The PDK used here is ASAP7 with modified .lib files: the timing, capacitance and power values were changed, while the .lef, .gds and wire RC files are unchanged. All results below are for the modified .lib, and differ from what the original PDK gives.

==> src/rtl/bcd_pkg.sv <==
// -----------------------------------------------------------------------------
// bcd_pkg
// Shared definitions for the BCD <-> binary converter family.
//   state_t        : converter FSM encoding (IDLE / CONV / DONE)
//   BCD_MAX_DIGIT  : largest legal BCD digit value
//   BCD_BASE       : radix of a BCD digit
// -----------------------------------------------------------------------------
package bcd_pkg;

  typedef enum logic [1:0] {
    ST_IDLE = 2'd0,
    ST_CONV = 2'd1,
    ST_DONE = 2'd2
  } state_t;

  localparam logic [3:0] BCD_MAX_DIGIT = 4'd9;
  localparam int         BCD_BASE      = 10;

endpackage : bcd_pkg

==> src/rtl/bcd_digit_mac.sv <==
// -----------------------------------------------------------------------------
// bcd_digit_mac
// Combinational Horner step for decimal conversion: y = a*10 + d.
// The multiply by ten is built as (a<<3)+(a<<1) so no multiplier is inferred.
// Arithmetic wraps modulo 2^OUT_W.
// Ports:
//   a  in  OUT_W  running accumulator
//   d  in  4      next decimal digit (zero-extended before the add)
//   y  out OUT_W  a*10 + d
// -----------------------------------------------------------------------------
module bcd_digit_mac #(
  parameter int OUT_W = 14
) (
  input  logic [OUT_W-1:0] a,
  input  logic [3:0]       d,
  output logic [OUT_W-1:0] y
);

  logic [OUT_W-1:0] a_x8;
  logic [OUT_W-1:0] a_x2;
  logic [OUT_W-1:0] d_ext;

  assign a_x8  = a << 3;
  assign a_x2  = a << 1;
  assign d_ext = OUT_W'(d);
  assign y     = a_x8 + a_x2 + d_ext;

endmodule : bcd_digit_mac

==> src/rtl/bcd_to_binary_seq.sv <==
// -----------------------------------------------------------------------------
// bcd_to_binary_seq
// Sequential packed-BCD to unsigned binary converter. A DIGITS-digit word is
// accepted in IDLE, converted most-significant digit first at one digit per
// clock (acc = acc*10 + digit), and presented in DONE until taken downstream.
// Latency from accept edge to out_valid is exactly DIGITS clocks.
//
// Optional build macro BCD_DIGIT_CHECK_EN:
//   defined   : a digit > 9 sets a sticky error; the result is out_err=1 and
//               out_bin=0.
//   undefined : no checking, digits 10..15 are weighted as-is, out_err stays 0.
//
// Ports:
//   clk        in   1         rising-edge clock
//   rst        in   1         synchronous active-high reset
//   in_bcd     in   4*DIGITS  packed BCD, MSD in the top nibble
//   in_valid   in   1         in_bcd valid
//   in_ready   out  1         high only in IDLE
//   out_bin    out  OUT_W     binary result
//   out_err    out  1         invalid digit seen (check build only)
//   out_valid  out  1         result valid (DONE)
//   out_ready  in   1         downstream takes the result
// -----------------------------------------------------------------------------
module bcd_to_binary_seq
  import bcd_pkg::*;
#(
  parameter int DIGITS = 4,
  parameter int OUT_W  = 14
) (
  input  logic                clk,
  input  logic                rst,
  input  logic [4*DIGITS-1:0] in_bcd,
  input  logic                in_valid,
  output logic                in_ready,
  output logic [OUT_W-1:0]    out_bin,
  output logic                out_err,
  output logic                out_valid,
  input  logic                out_ready
);

  localparam int CNT_W = $clog2(DIGITS + 1);
  localparam int SR_W  = 4 * DIGITS;

  state_t            state_q, state_d;
  logic [SR_W-1:0]   shift_q, shift_d;
  logic [OUT_W-1:0]  acc_q, acc_d;
  logic [CNT_W-1:0]  cnt_q, cnt_d;
  logic              err_q, err_d;
  logic [OUT_W-1:0]  out_bin_q, out_bin_d;
  logic              out_err_q, out_err_d;

  logic [3:0]        top_digit;
  logic [OUT_W-1:0]  mac_y;
  logic              digit_bad;
  logic              err_now;
  logic              last_digit;

  assign top_digit = shift_q[SR_W-1 -: 4];

  bcd_digit_mac #(.OUT_W(OUT_W)) u_mac (
    .a (acc_q),
    .d (top_digit),
    .y (mac_y)
  );

`ifdef BCD_DIGIT_CHECK_EN
  assign digit_bad = (top_digit > BCD_MAX_DIGIT);
`else
  assign digit_bad = 1'b0;
`endif

  // Error including the digit being consumed this cycle, so the final
  // digit's check reaches the DONE outputs without an extra clock.
  assign err_now    = err_q | digit_bad;
  assign last_digit = (cnt_q == CNT_W'(DIGITS - 1));

  always_comb begin
    state_d   = state_q;
    shift_d   = shift_q;
    acc_d     = acc_q;
    cnt_d     = cnt_q;
    err_d     = err_q;
    out_bin_d = out_bin_q;
    out_err_d = out_err_q;

    unique case (state_q)
      ST_IDLE: begin
        if (in_valid) begin
          shift_d = in_bcd;
          acc_d   = '0;
          cnt_d   = '0;
          err_d   = 1'b0;
          state_d = ST_CONV;
        end
      end
      ST_CONV: begin
        acc_d   = mac_y;
        shift_d = shift_q << 4;
        cnt_d   = cnt_q + CNT_W'(1);
        err_d   = err_now;
        if (last_digit) begin
          out_bin_d = err_now ? '0 : mac_y;
          out_err_d = err_now;
          state_d   = ST_DONE;
        end
      end
      ST_DONE: begin
        // Outputs are simply held; out_bin keeps its value after handoff.
        if (out_ready) begin
          state_d = ST_IDLE;
        end
      end
      default: begin
        state_d = ST_IDLE;
      end
    endcase
  end

  always_ff @(posedge clk) begin
    if (rst) begin
      state_q   <= ST_IDLE;
      shift_q   <= '0;
      acc_q     <= '0;
      cnt_q     <= '0;
      err_q     <= 1'b0;
      out_bin_q <= '0;
      out_err_q <= 1'b0;
    end else begin
      state_q   <= state_d;
      shift_q   <= shift_d;
      acc_q     <= acc_d;
      cnt_q     <= cnt_d;
      err_q     <= err_d;
      out_bin_q <= out_bin_d;
      out_err_q <= out_err_d;
    end
  end

  assign in_ready  = (state_q == ST_IDLE);
  assign out_valid = (state_q == ST_DONE);
  assign out_bin   = out_bin_q;
  assign out_err   = out_err_q;

endmodule : bcd_to_binary_seq

==> config.mk <==
export PLATFORM = asap7
export DESIGN_NAME = bcd_to_binary_seq
export DESIGN_NICKNAME = d
export VERILOG_FILES = /design/src/rtl/bcd_pkg.sv /design/src/rtl/bcd_digit_mac.sv /design/src/rtl/bcd_to_binary_seq.sv
export SDC_FILE = /design/constraint.sdc
export NUM_CORES = 1
export LEC_CHECK = 0
export BUFFER_PORTS_ARGS = -buffer_cell BUFx4_ASAP7_75t_R
export CAP_MARGIN = 5
export CELL_PAD_IN_SITES_DETAIL_PLACEMENT = 0
export CELL_PAD_IN_SITES_GLOBAL_PLACEMENT = 1
export CORE_MARGIN = 0.5
export CORE_UTILIZATION = 42
export CORNER = TC
export DETAILED_ROUTE_END_ITERATION = 10
export MAX_ROUTING_LAYER = M5
export PLACE_DENSITY = 0.78
export SLEW_MARGIN = 25
export SYNTH_ARGS = -nofsm -noshare
export SYNTH_HDL_FRONTEND = slang
export SYNTH_SLANG_ARGS = --single-unit
export TC_NLDM_LIB_FILES = /design/modified/asap7sc7p5t_AO_RVT_TT_nldm_211120.lib /design/modified/asap7sc7p5t_INVBUF_RVT_TT_nldm_220122.lib /design/modified/asap7sc7p5t_OA_RVT_TT_nldm_211120.lib /design/modified/asap7sc7p5t_SIMPLE_RVT_TT_nldm_211120.lib /design/modified/asap7sc7p5t_SEQ_RVT_TT_nldm_220123.lib
==> constraint.sdc <==
# times in ps, capacitances in fF
create_clock -name clk -period 615 [get_ports clk]
set_clock_uncertainty 15 [all_clocks]
set_input_delay 92.25 -clock clk [delete_from_list [all_inputs] [get_ports clk]]
set_output_delay 92.25 -clock clk [all_outputs]
set_load 1 [all_outputs]
==> asap7_excerpts/config.mk <==
# Some lines of asap7/config.mk
# The design's config.mk overrides what is set with ?=.
export DONT_USE_CELLS          = *x1p*_ASAP7* *xp*_ASAP7*
export DONT_USE_CELLS          += SDF* ICG*
export IO_PLACER_H             ?= M4
export IO_PLACER_V             ?= M5
export MIN_ROUTING_LAYER       ?= M2
export MIN_CLK_ROUTING_LAYER   ?= M4
export MAX_ROUTING_LAYER       ?= M7
==> asap7_excerpts/tech.lef <==
# Some lines of asap7/lef/asap7_tech_1x_201209.lef
LAYER M1
  TYPE ROUTING ;
  DIRECTION VERTICAL ;
  PITCH 0.036 ;
  WIDTH 0.018 ;
END M1
LAYER M2
  TYPE ROUTING ;
  DIRECTION HORIZONTAL ;
  WIDTH 0.018 ;
  PITCH 0.045 0.036 ;
END M2
LAYER M3
  TYPE ROUTING ;
  DIRECTION VERTICAL ;
  PITCH 0.036 ;
  WIDTH 0.018 ;
END M3
LAYER M4
  TYPE ROUTING ;
  DIRECTION HORIZONTAL ;
  PITCH 0.048 ;
  WIDTH 0.024 ;
END M4
LAYER M5
  TYPE ROUTING ;
  DIRECTION VERTICAL ;
  PITCH 0.048 ;
  WIDTH 0.024 ;
END M5
LAYER M6
  TYPE ROUTING ;
  DIRECTION HORIZONTAL ;
  PITCH 0.064 ;
  WIDTH 0.032 ;
END M6
LAYER M7
  TYPE ROUTING ;
  DIRECTION VERTICAL ;
  PITCH 0.064 ;
  WIDTH 0.032 ;
  TYPE ROUTING ;
  DIRECTION VERTICAL ;
END M7
# Some lines of asap7/lef/asap7sc7p5t_28_R_1x_220121a.lef
SITE asap7sc7p5t
  CLASS CORE ;
  SIZE 0.054 BY 0.270 ;
END asap7sc7p5t
==> asap7_excerpts/setRC.tcl <==
# Some lines of asap7/setRC.tcl
# Resistance in kohm and capacitance in fF, per um of wire. Final timing uses extracted values instead.
set_layer_rc -layer M2 -resistance 4.62311E-02 -capacitance 1.84542E-01
set_layer_rc -layer M3 -resistance 3.63251E-02 -capacitance 1.53955E-01
set_layer_rc -layer M4 -resistance 2.03083E-02 -capacitance 1.89434E-01
set_layer_rc -layer M5 -resistance 1.93005E-02 -capacitance 1.71593E-01
set_layer_rc -layer M6 -resistance 1.18619E-02 -capacitance 1.76146E-01
set_layer_rc -layer M7 -resistance 1.25311E-02 -capacitance 1.47030E-01
set_wire_rc -signal -resistance 3.23151E-02 -capacitance 1.73323E-01
set_wire_rc -clock -resistance 5.13971E-02 -capacitance 1.44549E-01
==> asap7_excerpts/modified/cells.lib <==
/* Modified .lib (not the original ASAP7 values) */
/* Excerpt of the modified library that the flow read. It holds, for a selection of cell families,
   the type with the most total area after synthesis (run 1). It also covers part of the worst setup
   path after layout (run 1). Delay tables are given for some arcs of that path, cut to the rows and
   columns near its slews and loads. Of an arc's conditions, only those that set its delay on the
   path are kept. The other tables are samples, cut to their first index points. All files have the
   units and conditions of the first. Other cells, attributes and tables are omitted. */
/* /design/modified/asap7sc7p5t_AO_RVT_TT_nldm_211120.lib (modified) */
library (asap7sc7p5t_AO_RVT_TT_nldm_211120) {
  delay_model : table_lookup;
  capacitive_load_unit (1,ff);
  leakage_power_unit : "1pW";
  time_unit : "1ps";
  voltage_unit : "1V";
  nom_voltage : 0.7;
  lu_table_template (delay_template_7x7_x1) {
    variable_1 : input_net_transition;
    variable_2 : total_output_net_capacitance;
  }
  cell (AOI211x1_ASAP7_75t_R) {
    area : 0.17496;
    leakage_power () {
      value : 146.486;
    }
    pin (Y) {
      direction : output;
      function : "(!A1 * !B * !C) + (!A2 * !B * !C)";
      max_capacitance : 46.08;
      timing () {
        related_pin : "A1";
        timing_sense : negative_unate;
        timing_type : combinational;
        cell_rise (delay_template_7x7_x1) {
          index_1 ("5, 10");
          index_2 ("0.72, 1.44, 2.88");
          values ( \
            "13.418, 17.6562, 26.0857", \
            "14.734, 18.9837, 27.4282" \
          );
        }
      }
    }
    pin (A1) {
      direction : input;
      capacitance : 0.6078;
      rise_capacitance : 0.601887;
      fall_capacitance : 0.6078;
    }
    pin (A2) {
      direction : input;
      capacitance : 0.669743;
      rise_capacitance : 0.658063;
      fall_capacitance : 0.669743;
    }
    pin (B) {
      direction : input;
      capacitance : 0.651697;
      rise_capacitance : 0.641553;
      fall_capacitance : 0.651697;
    }
    pin (C) {
      direction : input;
      capacitance : 0.713501;
      rise_capacitance : 0.713501;
      fall_capacitance : 0.712997;
    }
  }
}
/* /design/modified/asap7sc7p5t_INVBUF_RVT_TT_nldm_220122.lib (modified) */
library (asap7sc7p5t_INVBUF_RVT_TT_nldm_211120) {
  lu_table_template (delay_template_7x7_x1) {
    variable_1 : input_net_transition;
    variable_2 : total_output_net_capacitance;
  }
  cell (BUFx2_ASAP7_75t_R) {
    area : 0.0729;
    leakage_power () {
      value : 225.103;
    }
    pin (Y) {
      direction : output;
      function : "A";
      max_capacitance : 92.16;
    }
    pin (A) {
      direction : input;
      capacitance : 0.571679;
      rise_capacitance : 0.571679;
      fall_capacitance : 0.571626;
    }
  }
  cell (BUFx3_ASAP7_75t_R) {
    area : 0.08748;
    pin (Y) {
      direction : output;
      function : "A";
      max_capacitance : 92.16;
      timing () {
        related_pin : "A";
        timing_sense : positive_unate;
        timing_type : combinational;
        cell_rise (delay_template_7x7_x1) {
          index_1 ("40, 80, 160");
          index_2 ("1.44, 2.88");
          values ( \
            "31.0088, 33.9635", \
            "39.5468, 42.6623", \
            "50.7533, 54.2357" \
          );
        }
      }
    }
    pin (A) {
      direction : input;
      capacitance : 0.673661;
      rise_capacitance : 0.673661;
      fall_capacitance : 0.673636;
    }
  }
  cell (INVx1_ASAP7_75t_R) {
    area : 0.04374;
    leakage_power () {
      value : 55.7631;
    }
    pin (Y) {
      direction : output;
      function : "!A";
      max_capacitance : 46.08;
      timing () {
        related_pin : "A";
        timing_sense : negative_unate;
        timing_type : combinational;
        cell_rise (delay_template_7x7_x1) {
          index_1 ("5, 10");
          index_2 ("0.72, 1.44");
          values ( \
            "6.97622, 9.93966", \
            "8.78635, 11.7321" \
          );
        }
      }
    }
    pin (A) {
      direction : input;
      capacitance : 0.489743;
      rise_capacitance : 0.489743;
      fall_capacitance : 0.489521;
    }
  }
}
/* /design/modified/asap7sc7p5t_OA_RVT_TT_nldm_211120.lib (modified) */
library (asap7sc7p5t_OA_RVT_TT_nldm_211120) {
  lu_table_template (delay_template_7x7_x1) {
    variable_1 : input_net_transition;
    variable_2 : total_output_net_capacitance;
  }
  power_lut_template (power_template_7x7_x1) {
    variable_1 : input_transition_time;
    variable_2 : total_output_net_capacitance;
  }
  cell (OA211x2_ASAP7_75t_R) {
    area : 0.11664;
    leakage_power () {
      value : 331.152;
    }
    pin (Y) {
      direction : output;
      function : "(A1 * B * C) + (A2 * B * C)";
      max_capacitance : 92.16;
      timing () {
        related_pin : "B";
        timing_sense : positive_unate;
        timing_type : combinational;
        when : "(A1 * !A2 * C)";
        cell_rise (delay_template_7x7_x1) {
          index_1 ("20, 40");
          index_2 ("1.44, 2.88");
          values ( \
            "36.6617, 41.6297", \
            "42.3302, 47.2067" \
          );
        }
      }
      internal_power () {
        related_pin : "C";
        when : "(!A1 * A2 * B)";
        rise_power (power_template_7x7_x1) {
          index_1 ("5, 10, 20");
          index_2 ("1.44, 2.88");
          values ( \
            "0.244484, 0.252515", \
            "0.241924, 0.250135", \
            "0.2401, 0.247682" \
          );
        }
      }
    }
    pin (A1) {
      direction : input;
      capacitance : 0.556425;
      rise_capacitance : 0.55076;
      fall_capacitance : 0.556425;
    }
    pin (A2) {
      direction : input;
      capacitance : 0.589275;
      rise_capacitance : 0.588982;
      fall_capacitance : 0.589275;
    }
    pin (B) {
      direction : input;
      capacitance : 0.448946;
      rise_capacitance : 0.448946;
      fall_capacitance : 0.441806;
    }
    pin (C) {
      direction : input;
      capacitance : 0.461078;
      rise_capacitance : 0.461078;
      fall_capacitance : 0.451276;
    }
  }
}
/* /design/modified/asap7sc7p5t_SIMPLE_RVT_TT_nldm_211120.lib (modified) */
library (asap7sc7p5t_SIMPLE_RVT_TT_nldm_211120) {
  lu_table_template (delay_template_7x7_x1) {
    variable_1 : input_net_transition;
    variable_2 : total_output_net_capacitance;
  }
  power_lut_template (power_template_7x7_x1) {
    variable_1 : input_transition_time;
    variable_2 : total_output_net_capacitance;
  }
  cell (AND2x2_ASAP7_75t_R) {
    area : 0.08748;
    leakage_power () {
      value : 208.203;
    }
    pin (Y) {
      direction : output;
      function : "(A * B)";
      max_capacitance : 92.16;
      timing () {
        related_pin : "A";
        timing_sense : positive_unate;
        timing_type : combinational;
        cell_rise (delay_template_7x7_x1) {
          index_1 ("5, 10");
          index_2 ("1.44, 2.88");
          values ( \
            "22.9573, 27.1906", \
            "24.3883, 28.6088" \
          );
        }
      }
    }
    pin (A) {
      direction : input;
      capacitance : 0.372161;
      rise_capacitance : 0.372161;
      fall_capacitance : 0.361979;
    }
    pin (B) {
      direction : input;
      capacitance : 0.405268;
      rise_capacitance : 0.405039;
      fall_capacitance : 0.405268;
    }
  }
  cell (FAx1_ASAP7_75t_R) {
    area : 0.20412;
    pin (CON) {
      direction : output;
      function : "(!A * !B) + (!A * !CI) + (!B * !CI)";
      max_capacitance : 46.08;
      timing () {
        related_pin : "B";
        timing_sense : negative_unate;
        timing_type : combinational;
        when : "(!A * CI)";
        cell_rise (delay_template_7x7_x1) {
          index_1 ("40, 80");
          index_2 ("0.72, 1.44, 2.88");
          values ( \
            "49.2931, 58.7006, 76.6441", \
            "64.1617, 76.5939, 97.6063" \
          );
        }
      }
      timing () {
        related_pin : "CI";
        timing_sense : negative_unate;
        timing_type : combinational;
        when : "(!A * B)";
        cell_rise (delay_template_7x7_x1) {
          index_1 ("10, 20, 40");
          index_2 ("0.72, 1.44, 2.88");
          values ( \
            "31.5135, 40.6278, 58.5737", \
            "36.2518, 45.503, 63.4244", \
            "46.2878, 55.8667, 73.7966" \
          );
        }
      }
    }
    pin (SN) {
      direction : output;
      function : "(A * B * !CI) + (A * !B * CI) + (!A * B * CI) + (!A * !B * !CI)";
      max_capacitance : 46.08;
    }
    pin (A) {
      direction : input;
      capacitance : 1.62599;
      rise_capacitance : 1.62273;
      fall_capacitance : 1.62599;
    }
    pin (B) {
      direction : input;
      capacitance : 1.77707;
      rise_capacitance : 1.77632;
      fall_capacitance : 1.77707;
    }
    pin (CI) {
      direction : input;
      capacitance : 1.33007;
      rise_capacitance : 1.32815;
      fall_capacitance : 1.33007;
    }
  }
  cell (MAJx2_ASAP7_75t_R) {
    area : 0.13122;
    leakage_power () {
      value : 194.675;
    }
    pin (Y) {
      direction : output;
      function : "(A * B) + (A * C) + (B * C)";
      max_capacitance : 92.16;
    }
    pin (A) {
      direction : input;
      capacitance : 0.53188;
      rise_capacitance : 0.531556;
      fall_capacitance : 0.53188;
    }
    pin (B) {
      direction : input;
      capacitance : 1.00366;
      rise_capacitance : 0.995705;
      fall_capacitance : 1.00366;
    }
    pin (C) {
      direction : input;
      capacitance : 0.853519;
      rise_capacitance : 0.853519;
      fall_capacitance : 0.852778;
    }
  }
  cell (NAND2x1_ASAP7_75t_R) {
    area : 0.08748;
    leakage_power () {
      value : 102.184;
    }
    pin (Y) {
      direction : output;
      function : "(!A) + (!B)";
      max_capacitance : 46.08;
      timing () {
        related_pin : "B";
        timing_sense : negative_unate;
        timing_type : combinational;
        cell_rise (delay_template_7x7_x1) {
          index_1 ("5, 10, 20, 40");
          index_2 ("0.72, 1.44");
          values ( \
            "9.59766, 13.0902", \
            "11.5847, 15.0122", \
            "15.1716, 19.1291", \
            "20.2645, 25.664" \
          );
        }
      }
    }
    pin (A) {
      direction : input;
      capacitance : 0.970379;
      rise_capacitance : 0.970379;
      fall_capacitance : 0.934892;
    }
    pin (B) {
      direction : input;
      capacitance : 0.970524;
      rise_capacitance : 0.969066;
      fall_capacitance : 0.970524;
    }
  }
  cell (NOR2x1_ASAP7_75t_R) {
    area : 0.08748;
    leakage_power () {
      value : 89.4485;
    }
    pin (Y) {
      direction : output;
      function : "(!A * !B)";
      max_capacitance : 46.08;
      timing () {
        related_pin : "A";
        timing_sense : negative_unate;
        timing_type : combinational;
        cell_rise (delay_template_7x7_x1) {
          index_1 ("5, 10");
          index_2 ("0.72, 1.44, 2.88");
          values ( \
            "13.6743, 17.808, 25.9515", \
            "15.8897, 20.056, 28.2419" \
          );
        }
      }
    }
    pin (A) {
      direction : input;
      capacitance : 0.75102;
      rise_capacitance : 0.722807;
      fall_capacitance : 0.75102;
    }
    pin (B) {
      direction : input;
      capacitance : 0.762885;
      rise_capacitance : 0.762885;
      fall_capacitance : 0.761033;
    }
  }
  cell (OR3x1_ASAP7_75t_R) {
    area : 0.08748;
    leakage_power () {
      value : 92.8593;
    }
    pin (Y) {
      direction : output;
      function : "(A) + (B) + (C)";
      max_capacitance : 46.08;
      timing () {
        related_pin : "A";
        timing_sense : positive_unate;
        timing_type : combinational;
        cell_rise (delay_template_7x7_x1) {
          index_1 ("5, 10");
          index_2 ("0.72, 1.44, 2.88");
          values ( \
            "19.4249, 23.8929, 32.3838", \
            "21.8714, 26.331, 34.8353" \
          );
        }
      }
    }
    pin (A) {
      direction : input;
      capacitance : 0.597424;
      rise_capacitance : 0.597424;
      fall_capacitance : 0.595306;
    }
    pin (B) {
      direction : input;
      capacitance : 0.558593;
      rise_capacitance : 0.54716;
      fall_capacitance : 0.558593;
    }
    pin (C) {
      direction : input;
      capacitance : 0.558881;
      rise_capacitance : 0.546383;
      fall_capacitance : 0.558881;
    }
  }
  cell (TIELOx1_ASAP7_75t_R) {
    area : 0.04374;
    leakage_power () {
      value : 3.04629;
    }
    pin (L) {
      direction : output;
      function : "0";
    }
  }
  cell (XNOR2x2_ASAP7_75t_R) {
    area : 0.16038;
    leakage_power () {
      value : 331.152;
    }
    pin (Y) {
      direction : output;
      function : "(A * B) + (!A * !B)";
      max_capacitance : 92.16;
      timing () {
        related_pin : "B";
        timing_sense : negative_unate;
        timing_type : combinational;
        when : "!A";
        cell_fall (delay_template_7x7_x1) {
          index_1 ("10, 20, 40");
          index_2 ("1.44, 2.88");
          values ( \
            "44.5164, 49.042", \
            "47.7978, 52.3538", \
            "52.7022, 57.2523" \
          );
        }
      }
      internal_power () {
        related_pin : "B";
        when : "!A";
        rise_power (power_template_7x7_x1) {
          index_1 ("5, 10, 20");
          index_2 ("1.44, 2.88, 5.76");
          values ( \
            "0.548454, 0.557232, 0.565859", \
            "0.54402, 0.552434, 0.560745", \
            "0.53749, 0.545905, 0.554688" \
          );
        }
      }
    }
    pin (A) {
      direction : input;
      capacitance : 0.972655;
      rise_capacitance : 0.968393;
      fall_capacitance : 0.972655;
    }
    pin (B) {
      direction : input;
      capacitance : 0.940348;
      rise_capacitance : 0.940348;
      fall_capacitance : 0.83577;
    }
  }
}
/* /design/modified/asap7sc7p5t_SEQ_RVT_TT_nldm_220123.lib (modified) */
library (asap7sc7p5t_SEQ_RVT_TT_nldm_220123) {
  lu_table_template (delay_template_7x7) {
    variable_1 : input_net_transition;
    variable_2 : total_output_net_capacitance;
  }
  power_lut_template (passive_power_template_7x1) {
    variable_1 : input_transition_time;
  }
  cell (DFFHQNx1_ASAP7_75t_R) {
    area : 0.2916;
    leakage_power () {
      value : 443.392;
    }
    pin (QN) {
      direction : output;
      function : "IQN";
      max_capacitance : 46.08;
      timing () {
        related_pin : "CLK";
        timing_sense : non_unate;
        timing_type : rising_edge;
        cell_fall (delay_template_7x7) {
          index_1 ("40, 80");
          index_2 ("1.44, 2.88");
          values ( \
            "89.4526, 101.59", \
            "100.748, 112.892" \
          );
        }
      }
    }
    pin (CLK) {
      direction : input;
      capacitance : 0.351305;
      rise_capacitance : 0.351106;
      fall_capacitance : 0.351305;
      internal_power () {
        when : "(!D * !QN)";
        fall_power (passive_power_template_7x1) {
          index_1 ("5, 10, 20");
          values ( \
            "0.906662, 0.90124, 0.891919" \
          );
        }
      }
    }
    pin (D) {
      direction : input;
      capacitance : 0.413528;
      rise_capacitance : 0.413528;
      fall_capacitance : 0.411222;
    }
    ff (IQN,IQNN) {
      clocked_on : "CLK";
      next_state : "!D";
    }
  }
}
(results with the modified .lib)
; ---- Word level (Yosys, flattened, before mapping)
; Index checks and enable logic that the tools add are counted.
[word_totals]
register_bits = 48
inputBits = 20
output_inout_bits = 17
[classes]
add_sub_neg = 3
eq_ne = 6
mux = 10
n_reduce_logical = 5
[op_table]
columns = operator, n
row1 = $pmux 16 s2, 1
row2 = $pmux 13 s2, 1
row3 = $mux 16, 1
row4 = $add 14x14->14, 1
row5 = $add 14x4->14, 1
row6 = $mux 13, 1
row7 = $mux 2, 3
row8 = $pmux 2 s3, 1
row9 = $pmux 3 s2, 1
row10 = $ne 2x2->1 const B, 2
row11 = $reduce_and 2->1, 2
row12 = $add 3x1->3 const B, 1
row13 = $eq 3x2->1 const B, 1
row14 = $mux 3, 1
row15 = $reduce_and 3->1, 1
row16 = $eq 2x1->1 const B, 1
row17 = $eq 2x2->1 const B, 1
row18 = $logic_not 2->1, 1
row19 = $ne 2x1->1 const B, 1
row20 = $reduce_bool 2->1, 1

; ---- Depth between registers and ports, before layout
; Gate-level depths: netlist (run 1).
[depth]
word_depth = 3
ltp_mapped = 11
ltp_nobuf = 10

; ---- Cells and area by module
; From an unflattened synthesis (run 1), not the netlist that was laid out.
[hier_totals]
cells_unflattened = 382
area_unflattened_um2 = 46.933
[modules_own_cells]
columns = mod, instances, cells_per_inst, area_per_inst_um2, seq_area_each_um2
row1 = bcd_to_binary_seq, 1, 229, 30.837, 14.288
row2 = bcd_digit_mac, 1, 153, 16.096, 0.000

; ---- Least setup slack after synthesis (run 1)
; OpenSTA, ideal clock, no wires.
[synth_path]
path_kind = reg2reg
from = register acc_q[0]
to = register out_bin_q[8] (netlist: out_bin[8])
arrival_time_ps = 602.3
required_time_ps = 570.2
path_slack_ps = -32.1
path_stages_with_launch = 10
n_path_buf = 0
cell_sequence = DFFHQNx1 > FAx1 > FAx1 > OA21x2 > OA21x2 > OA22x2 > OA211x2 > XNOR2x2 > NAND2x1 > OA211x2
[synth_via]
elab_chain_cells = 2
[synth_rtl]
columns = item, line
row1 = from (decl), bcd_to_binary_seq.sv:46  ; logic [OUT_W-1:0] acc_q, acc_d;
row2 = from (signal assigned), bcd_to_binary_seq.sv:123  ; acc_q <= '0;
row3 = from (signal assigned), bcd_to_binary_seq.sv:131  ; acc_q <= acc_d;
row4 = $add 14x14->14, bcd_digit_mac.sv:26  ; assign y = a_x8 + a_x2 + d_ext;
row5 = $add 14x4->14, bcd_digit_mac.sv:26
row6 = to (signal assigned), bcd_to_binary_seq.sv:134  ; out_bin_q <= out_bin_d;
row7 = to (decl), bcd_to_binary_seq.sv:49  ; logic [OUT_W-1:0] out_bin_q, out_bin_d;
; No other way between the ends.
; A chain may end at the register's enable or synchronous reset.

; ---- Worst setup path after layout (run 1)
[layout_path]
from = register shift_q[15]
to = register out_bin_q[8] (netlist: out_bin[8])
[layout_via]
elab_chain_cells = 1
[layout_rtl]
columns = item, line
row1 = from (decl), bcd_to_binary_seq.sv:45  ; logic [SR_W-1:0] shift_q, shift_d;
row2 = from (signal assigned), bcd_to_binary_seq.sv:130  ; shift_q <= shift_d;
row3 = $add 14x4->14, bcd_digit_mac.sv:26
; No other way between the ends.

; ---- Cells and area after synthesis (run 1), for the excerpt's cell types
[synth_cells_by_type]
columns = cell, n, total_area_um2
row1 = DFFHQNx1, 48, 13.997
row2 = XNOR2x2, 19, 3.047
row3 = OA211x2, 25, 2.916
row4 = AOI211x1, 12, 2.100
row5 = AND2x2, 23, 2.012
row6 = OR3x1, 23, 2.012
row7 = NAND2x1, 22, 1.925
row8 = INVx1, 42, 1.837
row9 = BUFx2, 23, 1.677
row10 = NOR2x1, 18, 1.575
row11 = MAJx2, 5, 0.656
row12 = FAx1, 3, 0.612
row13 = BUFx3, 3, 0.262
row14 = TIELOx1, 1, 0.044
row15 = other types (20), 94, 10.673
row16 = all cells, 361, 45.344

; ---- Worst setup path after layout (run 1), arc by arc
; Loads are pin plus wire capacitance. Wire resistance can move a delay away from a plain table lookup.
[layout_launch]
path_kind = reg2reg
launch_clock_arrival_ps = 67.0
[layout_path_arcs]
columns = cell, pins, edge_in_out, wire_delay_in_ps, input_slew_ps, fanout, load_fF, cell_delay_ps, t_out_ps
row1 = DFFHQNx1, CLK->QN, rise->fall, 0.0, 41.9, 2, 2.67, 100.2, 167.2
row2 = FAx1, B->CON, fall->rise, 0.2, 49.5, 2, 1.39, 62.2, 229.6
row3 = FAx1, CON->SN, rise->fall, 0.0, 77.1, 1, 0.77, 37.5, 267.0
row4 = BUFx3, A->Y, fall->fall, 0.1, 46.5, 3, 2.45, 37.8, 304.9
row5 = FAx1, CI->CON, fall->rise, 0.1, 14.0, 1, 0.85, 35.0, 340.1
row6 = BUFx3, A->Y, rise->rise, 0.1, 64.4, 4, 2.64, 38.7, 378.8
row7 = OA21x2, A2->Y, rise->rise, 0.2, 16.7, 1, 0.80, 26.9, 405.9
row8 = OA21x2, A2->Y, rise->rise, 0.1, 12.3, 1, 0.78, 25.2, 431.2
row9 = OA22x2, A2->Y, rise->rise, 0.1, 11.7, 2, 1.62, 28.9, 460.1
row10 = OA211x2, A2->Y, rise->rise, 0.2, 16.2, 3, 3.18, 40.3, 500.6
row11 = XNOR2x2, B->Y, rise->fall, 0.4, 26.6, 2, 2.34, 52.2, 553.1
row12 = NAND2x1, B->Y, fall->rise, 0.2, 19.1, 1, 0.51, 13.7, 567.0
row13 = OA211x2, B->Y, rise->rise, 0.0, 23.6, 1, 0.54, 34.6, 601.6
[layout_capture]
arrival_time_ps = 601.6
required_time_ps = 652.3
path_slack_ps = 50.7

(results with the modified .lib)
==> summary.md, run 1 <==
| Metric | Value |
|---|---|
| Outcome | `complete, no violations` |
| First-pass GRT wire length | `1390 um` |
| CP Class | `register to register` |
| Leak Pwr | `0.0801 uW` |
| M4 routed WL | `between 30 and 40 um` |
| Core box area | `around 110 um^2` |
| Critical path origin | `shift_q[15]` |
| Sequential area share after synthesis | `0.309` |
| M3 wire len | `419 um` |
| CTS tree | `built` |
| ANT nets after route | `0` |
| Die width | `11.4 um` |
| Crit Path Max Fanout | `4` |
| CTS H-Tree Depth | `2` |
| Total congestion overflow | `0` |
| Utilization after layout | `0.482` |
| Worst Setup End Kind | `register` |
| Post-route cell area | `just over 50 um^2` |
| CTS buffer count | `5` |
| Setup violators final | `0` |
| Multi-input logic area | `roughly 27 um^2` |
| R2r endpoint | `out_bin[8]` |
| Max Cap Viol | `0` |
| Post-synthesis cell area | `~45 um^2` |
| Max-slew violations | `0` |
| Reg2reg start | `shift_q[15]` |
| Tot GR Track Use | `0.110` |
| Clock Pin Slew Worst Setup and Hold Paths | `around 45 ps` |
| Crit path DAT | `between 600 and 700 ps` |
| Max layer used | `M5` |
| Io pins | `37` |
| Pwr/cell area | `4580 nW/um^2` |
| Final hold viol count | `0` |
| Vias after detailed routing | `between 3000 and 4000` |
| Site row count | `38` |
| DR vias/cell | `6.73` |
| Worst-Skew Late Latency | `roughly 70 ps` |
| Layout fillers | `roughly 550` |
| Layout area overhead | `12.6%` |
| Routability-driven placement congestion ratio | `just over 0.6` |
| Worst Path Required | `around 650 ps` |
| Pwr Total | `around 230 uW` |
| FF+latch area | `approximately 14 um^2` |
| Syn nets | `384` |
| Drt total wl | `~840 um` |
| Antenna Cells | `0` |
| Critical Path Source Type | `register` |
| Wire length on M2 | `roughly 370 um` |
| Tmin final | `about 560 ps` |
| Maximum clock rate | `about 1800 MHz` |
| # clock sinks | `48` |
| Vias in the first global route | `between 3000 and 4000` |
| Final HPWL DP | `~600 um` |
| Largest net degree at the start of global routing | `34` |
| Syn Inst Count | `about 360` |
| Period utilisation layout | `0.918` |
| WL per Instance | `around 1.8 um` |
| Starting Density | `0.428` |
| RSZ-0062 raised after global routing | `false` |
| Final #Nets | `415` |
| Cells on worst reg2reg path | `11` |
| DRC | `0` |
| CTS Root Buffer Type | `BUFx2` |
| Synth Register Bits | `48` |
| Warnings from Yosys | `1` |
| Post-synthesis cell type count | `34` |
| Worst-margin pin slew | `about 200 ps` |
| Fin Setup TNS | `0 ps` |
| Min-delay worst type | `primary input to register` |
| Drt pass-1 iters | `4` |
| Avg Cell Area, Syn | `0.126 um^2` |
| Share of layout cells above drive strength 1 | `0.394` |
| Worst slew margin | `0.379` |
| Max VDD drop | `between 1000 and 1500 uV` |
| Die Ht | `about 11 um` |
| Iteration-0 DRC count of the detailed router | `75` |
| Max Root-Sink Buffers | `2` |
| Reg2Reg Setup Slack | `51 ps` |
| Area of the die | `between 100 and 150 um^2` |
| Setup crit end | `out_bin[8]` |
| Placed cell area | `about 50 um^2` |
| # port buffers | `35` |
report_power, final:
group | switching (uW) | internal, uW
combinational | 15.7 | 20.2
clock | 25.9 | 16.8
sequential | 2.88 | 152
total | 44.4 | 189
cell usage after synthesis:
cell | instances | area [um^2]
AND2x2 | 23 | 2.01
AND3x1 | 15 | 1.31
AND4x1 | 1 | 0.102
AO21x1 | 20 | 1.75
AO221x1 | 3 | 0.437
AO22x1 | 3 | 0.394
AO31x2 | 1 | 0.233
AO32x1 | 13 | 1.52
AOI211x1 | 12 | 2.10
AOI21x1 | 3 | 0.350
AOI22x1 | 1 | 0.146
BUFx2 | 23 | 1.68
BUFx3 | 3 | 0.262
BUFx4f | 1 | 0.117
BUFx6f | 1 | 0.146
DFFHQNx1 | 48 | 14.0
FAx1 | 3 | 0.612
INVx1 | 42 | 1.84
MAJx2 | 5 | 0.656
NAND2x1 | 22 | 1.92
NOR2x1 | 18 | 1.57
NOR3x2 | 1 | 0.292
OA211x2 | 25 | 2.92
OA21x2 | 11 | 1.12
OA22x2 | 1 | 0.146
OAI21x1 | 2 | 0.233
OAI22x1 | 4 | 0.583
OR2x2 | 3 | 0.262
OR3x1 | 23 | 2.01
OR4x1 | 2 | 0.204
TIELOx1 | 1 | 0.0437
XNOR2x1 | 3 | 0.525
XNOR2x2 | 19 | 3.05
XOR2x2 | 5 | 0.802
state kept, by name (all words and copies together), names as in the netlist:
signal,flops
cnt_q,3
shift_q,16
state_q,2
acc_q,13
out_bin,14
per-layer routing:
layer | track usage | vias up
M4 | 0.0198 | 25
M1 | - | 1289
M7 | - | -
M3 | 0.171 | 107
M6 | - | 0
M5 | 0.0208 | 0
M2 | 0.200 | 1734
through the flow:
stage               hold WS, ps  setup WS [ps]  instances
finish                     34.6           50.7        469
CTS                        31.3           20.5        468
global placement           60.5           1.90        458
detailed placement         60.1          -13.9        458
floorplan                  57.7          -7.24        361
global route               30.6           35.2        469
critical path, stage by stage (launching register included):
cell	delay (ps)
DFFHQNx1	100
FAx1	100
BUFx3	38
FAx1	35
BUFx3	39
OA21x2	27
OA21x2	25
OA22x2	29
OA211x2	40
XNOR2x2	52
NAND2x1	14
OA211x2	35
placed cells by master (no fill, tap or decap), drive strengths merged:
| cell | n |
|---|---|
| OA211 | 25 |
| AO21 | 20 |
| OR3 | 23 |
| OR4 | 2 |
| AO31 | 1 |
| MAJ | 5 |
| OR2 | 3 |
| XOR2 | 5 |
| AO221 | 3 |
| NOR3 | 1 |
| DFFHQN | 48 |
| INV | 44 |
| FA | 3 |
| OA21 | 11 |
| TIELO | 1 |
| NOR2 | 18 |
| BUF | 58 |
| AO32 | 13 |
| AOI22 | 1 |
| NAND2 | 22 |
| OAI21 | 2 |
| OA22 | 1 |
| AND3 | 15 |
| XNOR2 | 22 |
| OAI22 | 4 |
| AND4 | 1 |
| AND2 | 23 |
| AOI21 | 3 |
| AOI211 | 12 |
| AO22 | 3 |
cell families (layout without fill, tap and decap cells):
| logic type | Yosys count | after routing | share of synthesized area |
|---|---|---|---|
| and+or+nand+nor | 108 | 108 | 0.214 |
| AOI/OAI and AO/OA | 99 | 99 | 0.263 |
| other | 1 | 1 | 0.000965 |
| xor gates and xnor gates | 27 | 27 | 0.0965 |
| DFF | 48 | 48 | 0.309 |
| adders and majority gates | 8 | 8 | 0.0280 |
| buffers and inverters | 70 | 102 | 0.0891 |
cell type report:
class / instances / share of cell area
multi-input combinational: 242 / 0.534
sequential: 48 / 0.275
timing repair buffer: 52 / 0.0991
tap: 76 / 0.0434
inverter: 42 / 0.0360
clock buffer: 6 / 0.00943
clock inverter: 2 / 0.00229
tie: 1 / 0.000857
repair_timing:
item | 4_1_cts | 5_1_grt
setup buffers | 2 | 1
cloned | 0 | 0
endpoints found under the setup margin | 4 | 3
hold endpoints to repair | 0 | 0
resized for setup | 0 | 0
pin swaps | 2 | 1
hold buffers | 0 | 0
worst min path at each step:
stage | from | endpoint | cells past startpoint
floorplan | shift_q[10] | shift_q[10] | 1
global placement | shift_q[4] | shift_q[4] | 1
detailed placement | shift_q[11] | shift_q[11] | 1
CTS | rst | state_q[1] | 2
global route | out_ready | state_q[1] | 3
finish | out_ready | state_q[1] | 3
Power figures use the tool's default switching activity.
==> run 2, diff against run 1 <==
CORE_UTILIZATION = 47   (was 42)
PLACE_DENSITY = 0.82   (was 0.78)
clock period = 640 ps   (was 615 ps; I/O delays follow)
(results with the modified .lib)
==> run 2 against run 1 <==
Against the previous run: sequential share of layout area rose by 0.077 points; global-route usage rose by 1.0 points; critical endpoint unchanged; utilization rose by 5.2 points; die area fell by 9.7%; flip-flop and latch count did not move; count of clock-buffer cells in the layout did not move; non-clock buffer count fell by 4.
==> summary.md, run 2 (same netlist as run 1, synthesis figures left out) <==
| Metric | Value |
|---|---|
| Reg2Reg Setup Slack | `11 ps (-40 ps)` |
| Critical path origin | `acc_q[0]` |
| Largest reg by FF count | `shift_q` |
| Clock Pin Slew Worst Setup and Hold Paths | `51 ps (+6 ps)` |
| Max Cap Viol | `0 (unchanged)` |
| Die Ht | `10.8 um (-5.0%)` |
| Min-delay worst type | `primary input to register` |
| Worst slew margin | `0.360 (-0.0180)` |
| PostCTS Resize Cnt | `0 (unchanged)` |
| Utilization after layout | `0.535 (+0.0523)` |
| Critical Path Source Type | `register` |
| Io pins | `37 (unchanged)` |
| CTS tree | `built` |
| First-pass GRT wire length | `1380 um (-0.72%)` |
| Starting Density | `0.477 (+0.0488)` |
| Core box area | `95.0 um^2 (-10%)` |
| Cells on worst reg2reg path | `10 (-1)` |
| Max Root-Sink Buffers | `2 (unchanged)` |
| Largest register FFs | `16 (unchanged)` |
| Vias in the first global route | `3044 (-1.3%)` |
| Largest net degree at the start of global routing | `34 (unchanged)` |
| # port buffers | `35 (unchanged)` |
| CTS H-Tree Depth | `2 (unchanged)` |
| Drt pass-1 iters | `4 (unchanged)` |
| Layout fillers | `500 (-8.6%)` |
| Period utilisation layout | `0.983 (+0.0650)` |
| Outcome | `complete, no violations` |
| Worst-Skew Late Latency | `70 ps (about the same)` |
| CP Class | `register to register` |
| R2r endpoint | `out_bin[8]` |
| CTS buffer count | `5 (unchanged)` |
| WL per Instance | `1.82 um (+1.5%)` |
| Share of layout cells above drive strength 1 | `0.386 (-0.00880)` |
| M2 usage | `0.223 (+0.0230)` |
| Pwr Total | `237 uW (+1.5%)` |
| Final #Nets | `411 (-0.96%)` |
| Setup violators final | `0 (unchanged)` |
| Pwr/cell area | `4670 nW/um^2 (+2.0%)` |
| Hold Path Origin | `rst` |
| Commonest non-fill, non-tap cell in the layout | `DFFHQNx1` |
| Maximum clock rate | `1590 MHz (-10%)` |
| Worst-margin pin slew | `205 ps (+5.77 ps)` |
| Worst Path Required | `675 ps (+22 ps)` |
| Layout area overhead | `12.0%` |
| Area of the die | `117 um^2 (-9.7%)` |
| Most frequent cells in the layout | `48 x DFFHQNx1, 42 x INVx1, 35 x BUFx4` |
| Routing usage on M4 | `0.0182 (-0.00162)` |
| Reg2reg start | `acc_q[0]` |
| Hold Path Stages | `2 (-1)` |
| Worst Setup End Kind | `register` |
| # clock sinks | `48 (unchanged)` |
| Leak Pwr | `0.0793 uW (-0.92%)` |
| Drt total wl | `837 um (-0.24%)` |
| Max VDD drop | `1570 uV (+8.0%)` |
| Vias after detailed routing | `3204 (+1.6%)` |
| Tmin final | `629 ps (+64.6 ps)` |
| Routability-driven placement congestion ratio | `0.597 (-1.8%)` |
| Final hold viol count | `0 (unchanged)` |
| Final HPWL DP | `585 um (-3.0%)` |
| ANT nets after route | `0 (unchanged)` |
| Fin Setup TNS | `0 ps (unchanged)` |
| Iteration-0 DRC count of the detailed router | `109 (+45%)` |
| Top Usage Layer GRT | `M2` |
| Crit path DAT | `664 ps (+62 ps)` |
| Crit Path Max Fanout | `4 (unchanged)` |
| CTS Hold Buffers Added | `0 (unchanged)` |
| M3 Usage GRT | `0.190 (+0.0182)` |
| Worst Hold End | `state_q[1]` |
| Total congestion overflow | `0 (unchanged)` |
| DRC | `0 (unchanged)` |
| Die width | `10.8 um (-5.0%)` |
| DR vias/cell | `6.95 (+3.3%)` |
| Hold WS | `36.1 ps (+1.51 ps)` |
| Antenna Cells | `0 (unchanged)` |
| Tot GR Track Use | `0.121 (+0.0104)` |
| Max-slew violations | `0 (unchanged)` |
| Site row count | `36 (-5.3%)` |
| CTS Root Buffer Type | `BUFx2` |
run 2: worst max path at each step:
| stage | slack, ps | endpoint | depth (start not counted) |
|---|---|---|---|
| detailed placement | -0.01 | out_bin[8] | 9 |
| finish | 11 | out_bin[8] | 10 |
| floorplan | 3 | out_bin[8] | 9 |
| CTS | 9 | out_bin[8] | 10 |
| global route | -3 | acc_q[8] | 10 |
| global placement | 21 | out_bin[8] | 9 |
run 2: metal layers:
metal / share of wire / wire, um / vias up
M6: 0 / 0 / 0
M7: 0 / 0 / -
M2: 0.42 / 352 / 1749
M1: - / - / 1280
M5: 0.017 / 14 / 0
M3: 0.50 / 419 / 150
M4: 0.061 / 51 / 25
run 2: worst max-delay path, stage by stage (launching register included):
cell and delay, ps:
DFFHQNx1 104, FAx1 148, FAx1 70, BUFx3 44
OA21x2 28, OA21x2 25, OA22x2 29, OA211x2 42
XNOR2x2 52, NAND2x1 14, OA211x2 34
run 2: what timing repair did:
action                                  CTS  global route
setup buffers                             1             2
cloned                                    0             0
endpoints found under the setup margin    4             4
pin swaps                                 1             2
run 2: area by class of cell:
class	count	area (um^2)	area share
Clock inverter	2	0.160	0.00316
Clock buffer	6	0.685	0.0135
Multi-Input combinational cell	242	27.3	0.537
Sequential cell	48	14.0	0.276
Timing Repair Buffer	48	4.71	0.0927
Tap cell	72	2.10	0.0413
Inverter	42	1.84	0.0362
Tie cell	1	0.0437	0.000861
run 2: where the power goes:
part           internal (uW)  leakage [uW]  switching (uW)  total [uW]
combinational           18.8        0.0572            14.8        33.7
clock                   27.6       0.00160            26.7        54.2
sequential               146        0.0205            3.03         149
run 2: stage by stage:
| stage | cells | setup WS, ps | area (um^2) |
|---|---|---|---|
| 3_3_place_gp | 450 | 20.7 | 49.7 |
| 3_5_place_dp | 450 | -0.0139 | 49.7 |
| 4_1_cts | 459 | 9.35 | 50.6 |
| 6_report | 461 | 11.2 | 50.8 |
| 5_1_grt | 461 | -3.19 | 50.8 |
| 2_1_floorplan | 361 | 3.42 | 45.3 |
==> run 3, diff against run 2 <==
CORE_ASPECT_RATIO = 1.2   (was not set)
(results with the modified .lib)
==> run 3 against run 2 <==
Against the previous run: die area barely moved; maximum frequency increased by 2.8%; sequential share of layout area rose by 0.063 points; sequential power barely moved; flip-flop and latch count stayed put; hold slack worse by 0.36 ps; count of clock-buffer cells in the layout shrank 1; wire length increased by 3.8%; global-route usage grew 0.34 points.
==> summary.md, run 3 (same netlist as run 1, synthesis figures left out) <==
| Metric | Value |
|---|---|
| Net Switching | `45.1 uW (+1.4%)` |
| Largest net degree at the start of global routing | `34 (unchanged)` |
| Period utilisation layout | `0.955 (-0.0271)` |
| Worst-margin pin slew | `200 ps (-4.20 ps)` |
| Clock Pin Slew Worst Setup and Hold Paths | `50 ps (about the same)` |
| # port buffers | `35 (unchanged)` |
| RSZ-0062 raised after global routing | `false` |
| Site row count | `39 (+8.3%)` |
| Die width | `9.97 um (-7.9%)` |
| CTS H-Tree Depth | `2 (unchanged)` |
| First-pass GRT wire length | `1430 um (+3.4%)` |
| CTS tree | `built` |
| CP max stage delay | `131 ps (-18 ps)` |
| Int Pwr | `180 uW (-6.5%)` |
| CTS Root Buffer Type | `BUFx2` |
| Switching share of power | `0.201 (+0.0127)` |
| Drt pass-1 iters | `4 (unchanged)` |
| Commonest non-fill, non-tap cell in the layout | `DFFHQNx1` |
| Cells on worst reg2reg path | `11 (+1)` |
| CTS Hold Buffers Added | `0 (unchanged)` |
| Iteration-0 DRC count of the detailed router | `50 (-54%)` |
| Tmin final | `611 ps (-17.4 ps)` |
| DR vias/cell | `6.89 (-0.86%)` |
| Starting Density | `0.483 (+0.00601)` |
| Critical-path top delay cell | `FAx1` |
| Utilization after layout | `0.540 (+0.00549)` |
| Final WS setup | `28.5 ps (+17.4 ps)` |
| Io pins | `37 (unchanged)` |
| Pwr Total | `225 uW (-5.0%)` |
| Worst-path cell chain | `FAx1 > BUFx3 > FAx1 > BUFx3 > OA21x2 > OA21x2 > OA22x2 > OA211x2 > XNOR2x2 > NAND2x1 > OA211x2` |
| Max Cap Viol | `0 (unchanged)` |
| Worst slew margin | `0.374 (+0.0131)` |
| CP Class | `register to register` |
| Layout area overhead | `11.8%` |
| Vias after detailed routing | `3211 (+0.22%)` |
| Largest register FFs | `16 (unchanged)` |
| # clock sinks | `48 (unchanged)` |
| Hold Path Stages | `2 (unchanged)` |
| Comb power frac | `0.152 (+0.010)` |
| Worst Path Required | `678 ps (+3 ps)` |
| Clk pwr share | `0.186 (-0.043)` |
| Critical Path Source Type | `register` |
| ANT nets after route | `0 (unchanged)` |
| Outcome | `complete, no violations` |
| Worst-Skew Late Latency | `70 ps (about the same)` |
| Max-slew violations | `0 (unchanged)` |
| Final HPWL DP | `606 um (+3.5%)` |
| Worst path depth | `11 (+1)` |
| Max VDD drop | `1280 uV (-18%)` |
| Crit path DAT | `649 ps (-14 ps)` |
| CTS buffer count | `5 (unchanged)` |
| PostCTS Resize Cnt | `0 (unchanged)` |
| Total congestion overflow | `0 (unchanged)` |
| Core box area | `93.8 um^2 (-1.2%)` |
| CP bufs+invs | `2 (+1)` |
| Tot GR Track Use | `0.124 (+0.00337)` |
| Leak Pwr | `0.0782 uW (-1.4%)` |
| Routability-driven placement congestion ratio | `0.580 (-2.7%)` |
| Top cell family by delay on the critical path | `adder cells` |
| Final #Nets | `410 (-0.24%)` |
| Die Ht | `11.8 um (+8.7%)` |
| Most frequent cells in the layout | `48 x DFFHQNx1, 42 x INVx1, 35 x BUFx4` |
| Final hold viol count | `0 (unchanged)` |
| Fin Setup TNS | `0 ps (unchanged)` |
| Setup violators final | `0 (unchanged)` |
| Antenna Cells | `0 (unchanged)` |
| Max Root-Sink Buffers | `2 (unchanged)` |
| Share of layout cells above drive strength 1 | `0.384 (-0.00158)` |
| Crit Path Max Fanout | `5 (+1)` |
| Pwr/cell area | `4440 nW/um^2 (-4.8%)` |
| Setup WS pre-CTS | `-0.366 ps (-0.352 ps)` |
| Layout fillers | `520 (+4.0%)` |
| WL per Instance | `1.86 um (+2.7%)` |
| Area of the die | `117 um^2 (about the same)` |
| Min-delay worst type | `primary input to register` |
| Placed cell area | `49.9 um^2 (+0.35%)` |
| Maximum clock rate | `1640 MHz (+2.8%)` |
| Drt total wl | `869 um (+3.8%)` |
| DRC | `0 (unchanged)` |
| Post-route cell area | `50.7 um^2 (-0.23%)` |
| Vias in the first global route | `3090 (+1.5%)` |
| Worst Setup End Kind | `register` |
| Seq pwr share | `0.662 (+0.033)` |
| Largest reg by FF count | `shift_q` |
run 3: metal layers:
| metal | routed length, um | GRT usage | vias to the layer above |
|---|---|---|---|
| M2 | 340 | 0.214 | 1763 |
| M1 | - | - | 1278 |
| M3 | 445 | 0.198 | 139 |
| M4 | 54 | 0.0220 | 31 |
| M5 | 30 | 0.0302 | 0 |
| M6 | 0 | - | 0 |
| M7 | 0 | - | - |
run 3: layout make-up:
cell class | count | area, um^2 | area share
well taps | 78 | 2.27 | 0.0449
clock inverters | 3 | 0.277 | 0.00547
repair buffers | 47 | 4.62 | 0.0912
tie cells | 1 | 0.0437 | 0.000863
flip-flops and latches | 48 | 14.0 | 0.276
multi-input cells | 242 | 27.3 | 0.538
inverters | 42 | 1.84 | 0.0362
clock buffers | 5 | 0.365 | 0.00719
run 3: path summary, 6_finish.rpt:
check,start,end,slack [ps]
worst max-delay path,shift_q[15],out_bin[8],29
worst min-delay path,rst,state_q[1],36
worst max register to register,shift_q[15],out_bin[8],29
worst min register to register,shift_q[9],shift_q[9],60
run 3: power groups by stage:
| stage | Sequential (uW) | Combinational (uW) | Clock [uW] |
|---|---|---|---|
| 2_1_floorplan | 155 | 27.2 | 0 |
| 3_3_place_gp | 156 | 33.4 | 0 |
| 3_5_place_dp | 156 | 33.6 | 0 |
| 4_1_cts | 149 | 33.7 | 42.5 |
| 5_1_grt | 149 | 35.9 | 45.0 |
| 6_report | 149 | 34.2 | 41.9 |
run 3: through the flow:
| stage | cells | hold slack [ps] |
|---|---|---|
| CTS | 465 | 32.5 |
| finish | 466 | 35.7 |
| global placement | 456 | 60.4 |
| detailed placement | 456 | 59.8 |
| floorplan | 361 | 57.7 |
| global route | 466 | 30.7 |
run 3: repair_timing:
item,in CTS,in global routing
pin swaps,1,0
setup buffers,1,1
endpoints found under the setup margin,4,4
